[config.mk]
export PLATFORM = asap7
export DESIGN_NAME = lfsr_encrypt_engine
export DESIGN_NICKNAME = d
export VERILOG_FILES = /design/src/rtl/crypt_pkg.sv /design/src/rtl/lfsr8_step.sv /design/src/rtl/lfsr_encrypt_engine.sv
export SDC_FILE = /design/constraint.sdc
export NUM_CORES = 1
export LEC_CHECK = 0
export ABC_CLOCK_PERIOD_IN_PS = 1060
export BUFFER_PORTS_ARGS = -buffer_cell BUFx2_ASAP7_75t_R
export CORE_ASPECT_RATIO = 0.9
export CORE_MARGIN = 1.2
export CORE_UTILIZATION = 55
export CORNER = TC
export CTS_BUF_LIST = BUFx8_ASAP7_75t_R
export CTS_CLUSTER_SIZE = 30
export DETAILED_ROUTE_END_ITERATION = 10
export GPL_TIMING_DRIVEN = 0
export MAX_ROUTING_LAYER = M5
export PLACE_DENSITY = 0.79
export SLEW_MARGIN = 20
export SYNTH_ARGS = -nofsm -noshare
export SYNTH_HDL_FRONTEND = slang
export SYNTH_SLANG_ARGS = --single-unit
[constraint.sdc]
# times in ps, capacitances in fF
create_clock -name clk -period 1060 [get_ports clk]
set_clock_uncertainty 10 [all_clocks]
set_input_delay 0 -clock clk [delete_from_list [all_inputs] [get_ports clk]]
set_output_delay 0 -clock clk [all_outputs]
set_load 2 [all_outputs]
[src/rtl/crypt_pkg.sv]
// Shared types and constants for the LFSR frame encryptor and its decrypt counterpart.
// Latency: none (declarations only).
// Backpressure: none (declarations only).
package crypt_pkg;

    typedef enum logic [2:0] {
        ST_IDLE  = 3'd0,
        ST_CHECK = 3'd1,
        ST_PAD   = 3'd2,
        ST_RD    = 3'd3,
        ST_WR    = 3'd4,
        ST_DONE  = 3'd5
    } enc_state_t;

    // Pad character placed around the message inside the frame.
    localparam logic [7:0] SPACE = 8'h20;

    // Known-good feedback tap masks, shared with the decrypt side.
    localparam logic [7:0] LFSR_PTRN [8] = '{8'hE1, 8'hD4, 8'hC6, 8'hB8,
                                             8'hB4, 8'hB2, 8'hFA, 8'hF3};

endpackage

[src/rtl/lfsr8_step.sv]
// One step of the 8-bit shift-left LFSR: nxt = {state[6:0], parity(state & taps)}.
// Latency: combinational.
// Backpressure: none.
// Ports: state (current value), taps (feedback mask), nxt (next value).
module lfsr8_step (
    input  logic [7:0] state,
    input  logic [7:0] taps,
    output logic [7:0] nxt
);

    assign nxt = {state[6:0], ^(state & taps)};

endmodule

[src/rtl/lfsr_encrypt_engine.sv]
// Builds a space-padded frame around a plaintext message in memory, XORs it with an LFSR stream and writes it back.
// Latency: start to done = 2 + pad bytes + 2 * message bytes (one cycle per pad byte, read+write per message byte).
// Backpressure: none; single RW memory port, start ignored while busy.
// Ports: clk/reset (async active-low); start/taps/seed/pre_len config; mem_* memory port;
//        busy while the frame is produced, done level when finished, err with done on bad config.
module lfsr_encrypt_engine
    import crypt_pkg::*;
#(
    parameter int MSG_LEN   = 55,
    parameter int FRAME_LEN = 64,
    parameter int SRC_BASE  = 0,
    parameter int DST_BASE  = 64
) (
    input  logic       clk,
    input  logic       reset,
    input  logic       start,
    input  logic [7:0] taps,
    input  logic [7:0] seed,
    input  logic [5:0] pre_len,
    output logic [7:0] mem_addr,
    output logic       mem_rd_en,
    input  logic [7:0] mem_rdata,
    output logic       mem_wr_en,
    output logic [7:0] mem_wdata,
    output logic       busy,
    output logic       done,
    output logic       err
);

    enc_state_t state;
    logic [6:0] idx;
    logic [7:0] lfsr;
    logic [7:0] lfsr_nxt;
    logic [7:0] taps_q;
    logic [7:0] seed_q;
    logic [5:0] pre_q;
    logic       err_q;

    logic [6:0] idx_nxt;
    logic       last;
    enc_state_t after_wr;

    lfsr8_step u_step (
        .state (lfsr),
        .taps  (taps_q),
        .nxt   (lfsr_nxt)
    );

    // Frame position i carries a message byte when 0 <= i - pre_len < MSG_LEN.
    // The difference fits in 7-bit two's complement since both operands are below 64.
    function automatic logic in_msg(input logic [6:0] i, input logic [5:0] pl);
        logic [6:0] d;
        d = i - {1'b0, pl};
        return !d[6] && (d < 7'(MSG_LEN));
    endfunction

    assign idx_nxt  = idx + 7'd1;
    assign last     = (idx == 7'(FRAME_LEN - 1));
    assign after_wr = last ? ST_DONE : (in_msg(idx_nxt, pre_q) ? ST_RD : ST_PAD);

    always_ff @(posedge clk or negedge reset) begin
        if (!reset) begin
            state  <= ST_IDLE;
            idx    <= '0;
            lfsr   <= '0;
            taps_q <= '0;
            seed_q <= '0;
            pre_q  <= '0;
            err_q  <= 1'b0;
        end else begin
            case (state)
                ST_IDLE, ST_DONE: begin
                    if (start) begin
                        taps_q <= taps;
                        seed_q <= seed;
                        pre_q  <= pre_len;
                        idx    <= '0;
                        lfsr   <= seed;
                        err_q  <= 1'b0;
                        state  <= ST_CHECK;
                    end
                end
                ST_CHECK: begin
                    // An all-zero seed or tap mask locks the LFSR; refuse before touching memory.
                    if (seed_q == 8'h00 || taps_q == 8'h00) begin
                        err_q <= 1'b1;
                        state <= ST_DONE;
                    end else begin
                        state <= in_msg(idx, pre_q) ? ST_RD : ST_PAD;
                    end
                end
                ST_PAD, ST_WR: begin
                    idx   <= idx_nxt;
                    lfsr  <= lfsr_nxt;
                    state <= after_wr;
                end
                ST_RD: begin
                    state <= ST_WR;
                end
                default: begin
                    state <= ST_IDLE;
                end
            endcase
        end
    end

    // Address and data are only driven in the strobe cycle and are zero elsewhere.
    always_comb begin
        mem_addr  = '0;
        mem_rd_en = 1'b0;
        mem_wr_en = 1'b0;
        mem_wdata = '0;
        case (state)
            ST_PAD: begin
                mem_wr_en = 1'b1;
                mem_addr  = 8'(DST_BASE) + {1'b0, idx};
                mem_wdata = SPACE ^ lfsr;
            end
            ST_RD: begin
                mem_rd_en = 1'b1;
                mem_addr  = 8'(SRC_BASE) + {1'b0, idx} - {2'b00, pre_q};
            end
            ST_WR: begin
                mem_wr_en = 1'b1;
                mem_addr  = 8'(DST_BASE) + {1'b0, idx};
                mem_wdata = mem_rdata ^ lfsr;
            end
            default: begin
            end
        endcase
    end

    assign busy = (state == ST_CHECK) || (state == ST_PAD) ||
                  (state == ST_RD)    || (state == ST_WR);
    assign done = (state == ST_DONE);
    assign err  = err_q;

endmodule
==> metrics.md <==
| Metric | Value |
|---|---|
| Worst Path Class, Setup | reg -> out |
| Sequential area share after synthesis | 32.7% |
| Leakage | 62.7 nW |
| Worst Hold End | lfsr[6]$_DFFE_PN0P_ |
| Hold Crit Start | seed[6] |
| Post-route cell area | 61.2 um^2 |
| CP Max Fanout | 10 |
| Cells after Synth | 356 |
| Hold/Removal Path Class | in -> reg |
| Final setup vio count | 0 |
| Via Count | 3766 |
| WP data required | 1050 ps |
| Reg2reg end | state[0]$_DFFE_PN0P_ |
| Share of cells above drive strength 1 | 44.6% |
| Fin cells | 589 |
| M4 GRT Util | 2.08% |
| Maxcap violations | 0 |
| Post-CTS Setup Bufs | 0 |
| CTS sink count | 41 |
| Tightest Pin Transition | 177 ps |
| Post-synth cell types | 42 |
| CP Launch Type | flip-flop |
| Die H | 11.2 um |
| Period utilization | 43.6% |
| WL final | 1010 um |
| Port buffer count | 53 |
| Setup TNS | 0 ps |
| I/O pin total | 54 |
| Pin count of the biggest net entering global routing | 42 |
| CTS Hold Bufs | 68 |
| Clock-pin slew on the worst setup and hold paths | 19 ps |
| Crit path time final | 462 ps |
| Register Area | 15.5 um^2 |
| Row count | 32 |
| Final worst slack | 598 ps |
| Fillers | 447 |
| Worst setup EP type | output port |
| DR iter-0 viols | 176 |
| Post-Syn Area per Cell | 0.134 um^2 |
| Core Footprint | 84.0 um^2 |
| Combinational power share | 10.1% |
| Synth Warn # | 1 |
| Clk root buf | BUFx8 |
| Status | complete, no violations |
| Pre-CTS setup slack | 615 ps |
| Post-DP HPWL | 723 um |
| Initial Util | 56.6% |
| CTS tree | built |
| Unrepaired setup endpoints after global routing | false |
| Final hold violation count | 0 |
| Seq pwr share | 45.0% |
| Vias in the first global route | 3610 |
| First-pass GRT wire length | 1670 um |
| Ant diodes | 0 |
| R2R Setup Slk | 613 ps |
| Post-Place Cells | 513 |
| CTS Buf Count | 5 |
| Synth-to-layout area growth | 28.7% |
| Clk Latency, worst-skew pair | 50 ps |
| Area share of the largest cell type after synthesis | 32.7% |
| Pre-antenna DRT Iters | 4 |
| Grt ovf | 0 |
| Post-CTS resize count | 0 |
| RePlAce Congestion | 0.627 |
| Flops & latches, synth | 41 |
| Int Power | 0.0584 mW |
| Hold path depth | 4 |
| Peak Freq | 2.16 GHz |
| Post-DP Area | 55.0 um^2 |
| DIE AREA | 137 um^2 |
| H-tree levels | 2 |
| PD cells | 1310 nW/um^2 |
| Pwr Total | 0.0803 mW |
| Synth top cells by count | AO21x1 (54), NOR2x1 (50), DFFASRHQNx1 (41) |
| CTS Buffer Depth | 2 |
| WL per Instance | 1.71 um |
| Multi-input gate area | 28.3 um^2 |
| DRC violations left | 0 |
| Fin. max-slew vios | 0 |
| M3 usage | 19.0% |
| Worst Reg-to-Reg Cells | 12 |
| Max-Slew Margin vs Limit | 44.6% |
| Most common cell in the netlist | AO21x1 |
| # nets final | 560 |
| P_sw | 0.0219 mW |
| Switching Share | 27.2% |
| Peak supply drop | 789 uV |
| Area leader, netlist | DFFASRHQNx1 |
| Synth Cell Area | 47.5 um^2 |
| Asr flop ratio synth | 100% |
| Die X | 12.2 um |
| Main synth FF type | DFFASRHQNx1 |
| GR Util M2 | 21.9% |
| Vias per cell | 6.39 |
| Power share of the clock group | 44.9% |
| GRT Total Usage | 12.0% |
| Area contributors post-synth | DFFASRHQNx1 (33%), AO21x1 (9.9%), NOR2x1 (9.2%) |
| Grt peak-use layer | M2 |
| Worst r2r src | idx[0]$_DFFE_PN0P_ |
| Post-route antenna net violation count | 0 |
| CP arrival | 452 ps |
layout by cell type (no fill, tap or decap), types with 2 or more instances in the layout:
| cell | count |
|---|---|
| AND2x2 | 18 |
| AND3x1 | 10 |
| AND4x1 | 5 |
| AO21x1 | 54 |
| AO221x1 | 4 |
| AO22x1 | 6 |
| AOI21x1 | 2 |
| BUFx2 | 143 |
| BUFx3 | 4 |
| BUFx6f | 3 |
| BUFx8 | 5 |
| DFFASRHQNx1 | 41 |
| FAx1 | 3 |
| INVx1 | 23 |
| INVx2 | 2 |
| INVx6 | 2 |
| NAND2x1 | 10 |
| NAND2x2 | 2 |
| NAND3x1 | 3 |
| NOR2x1 | 50 |
| OA211x2 | 3 |
| OA21x2 | 10 |
| OA31x2 | 2 |
| OAI21x1 | 6 |
| OAI22x1 | 14 |
| OR2x2 | 6 |
| OR3x1 | 8 |
| OR4x1 | 3 |
| TIEHIx1 | 41 |
| XNOR2x1 | 3 |
| XNOR2x2 | 15 |
| XOR2x2 | 11 |
through the flow:
step	utilization, %	hold WS, ps
finish	72.8	1.37
global route	72.8	1.95
CTS	72.8	0.502
detailed placement	65.5	14.7
global placement	65.5	14.5
floorplan	-	-31.2
registers in the layout (all words and copies together), names as in the netlist:
| name | flops |
|---|---|
| err | 1 |
| taps_q | 8 |
| seed_q | 8 |
| state | 3 |
| pre_q | 6 |
| lfsr | 8 |
| idx | 7 |
area by class of cell:
class | count | share of cell area (%)
inverters | 25 | 1.84
plain buffers | 30 | 4.10
tie cells | 41 | 2.93
well taps | 64 | 3.05
clock buffers | 5 | 1.43
repair buffers | 121 | 14.4
clock inverters | 3 | 0.524
flip-flops and latches | 41 | 25.4
multi-input cells | 259 | 46.3
power groups by stage:
stage          Combinational [mW]  Sequential, mW  Clock (mW)
6_report                  0.00812          0.0361      0.0361
5_1_grt                   0.00857          0.0361      0.0378
4_1_cts                   0.00796          0.0362      0.0360
3_5_place_dp              0.00509          0.0371           0
3_3_place_gp              0.00507          0.0371           0
2_1_floorplan             0.00190          0.0371           0
kinds of logic after synthesis:
logic type               synth area share [%]
buffers and inverters                    7.64
other                                  0.0920
AO/OA/AOI/OAI                            24.4
XOR/XNOR                                 9.87
flip-flops                               32.7
adder cells (fa/ha/maj)                  1.87
AND/OR/NAND/NOR                          23.5
layer usage:
metal | wire length (um) | part of all wire [%]
M5 | 26 | 2.6
M4 | 88 | 8.8
M2 | 391 | 39
M3 | 498 | 50
M7 | 0 | 0
M6 | 0 | 0
worst max path at each step:
stage                  startpoint                    to  slack (ps)  cells after the start
2_1_floorplan  idx[0]$_DFFE_PN0P_  state[0]$_DFFE_PN0P_         637                     12
3_3_place_gp   idx[0]$_DFFE_PN0P_  state[0]$_DFFE_PN0P_         619                     12
3_5_place_dp   idx[0]$_DFFE_PN0P_  state[0]$_DFFE_PN0P_         615                     12
4_1_cts        idx[0]$_DFFE_PN0P_           mem_addr[5]         594                     11
5_1_grt        idx[0]$_DFFE_PN0P_           mem_addr[5]         576                     11
6_report       idx[0]$_DFFE_PN0P_           mem_addr[5]         598                     11
critical path: stages, from the launching register on:
cell	delay [ps]
DFFASRHQNx1	64
BUFx4f	31
INVx1	24
NOR2x1	24
FAx1	48
FAx1	45
MAJx3	45
AO21x1	32
AND2x2	29
AO21x1	20
OA21x2	17
BUFx2	21
(Power assumes the default switching activity.)
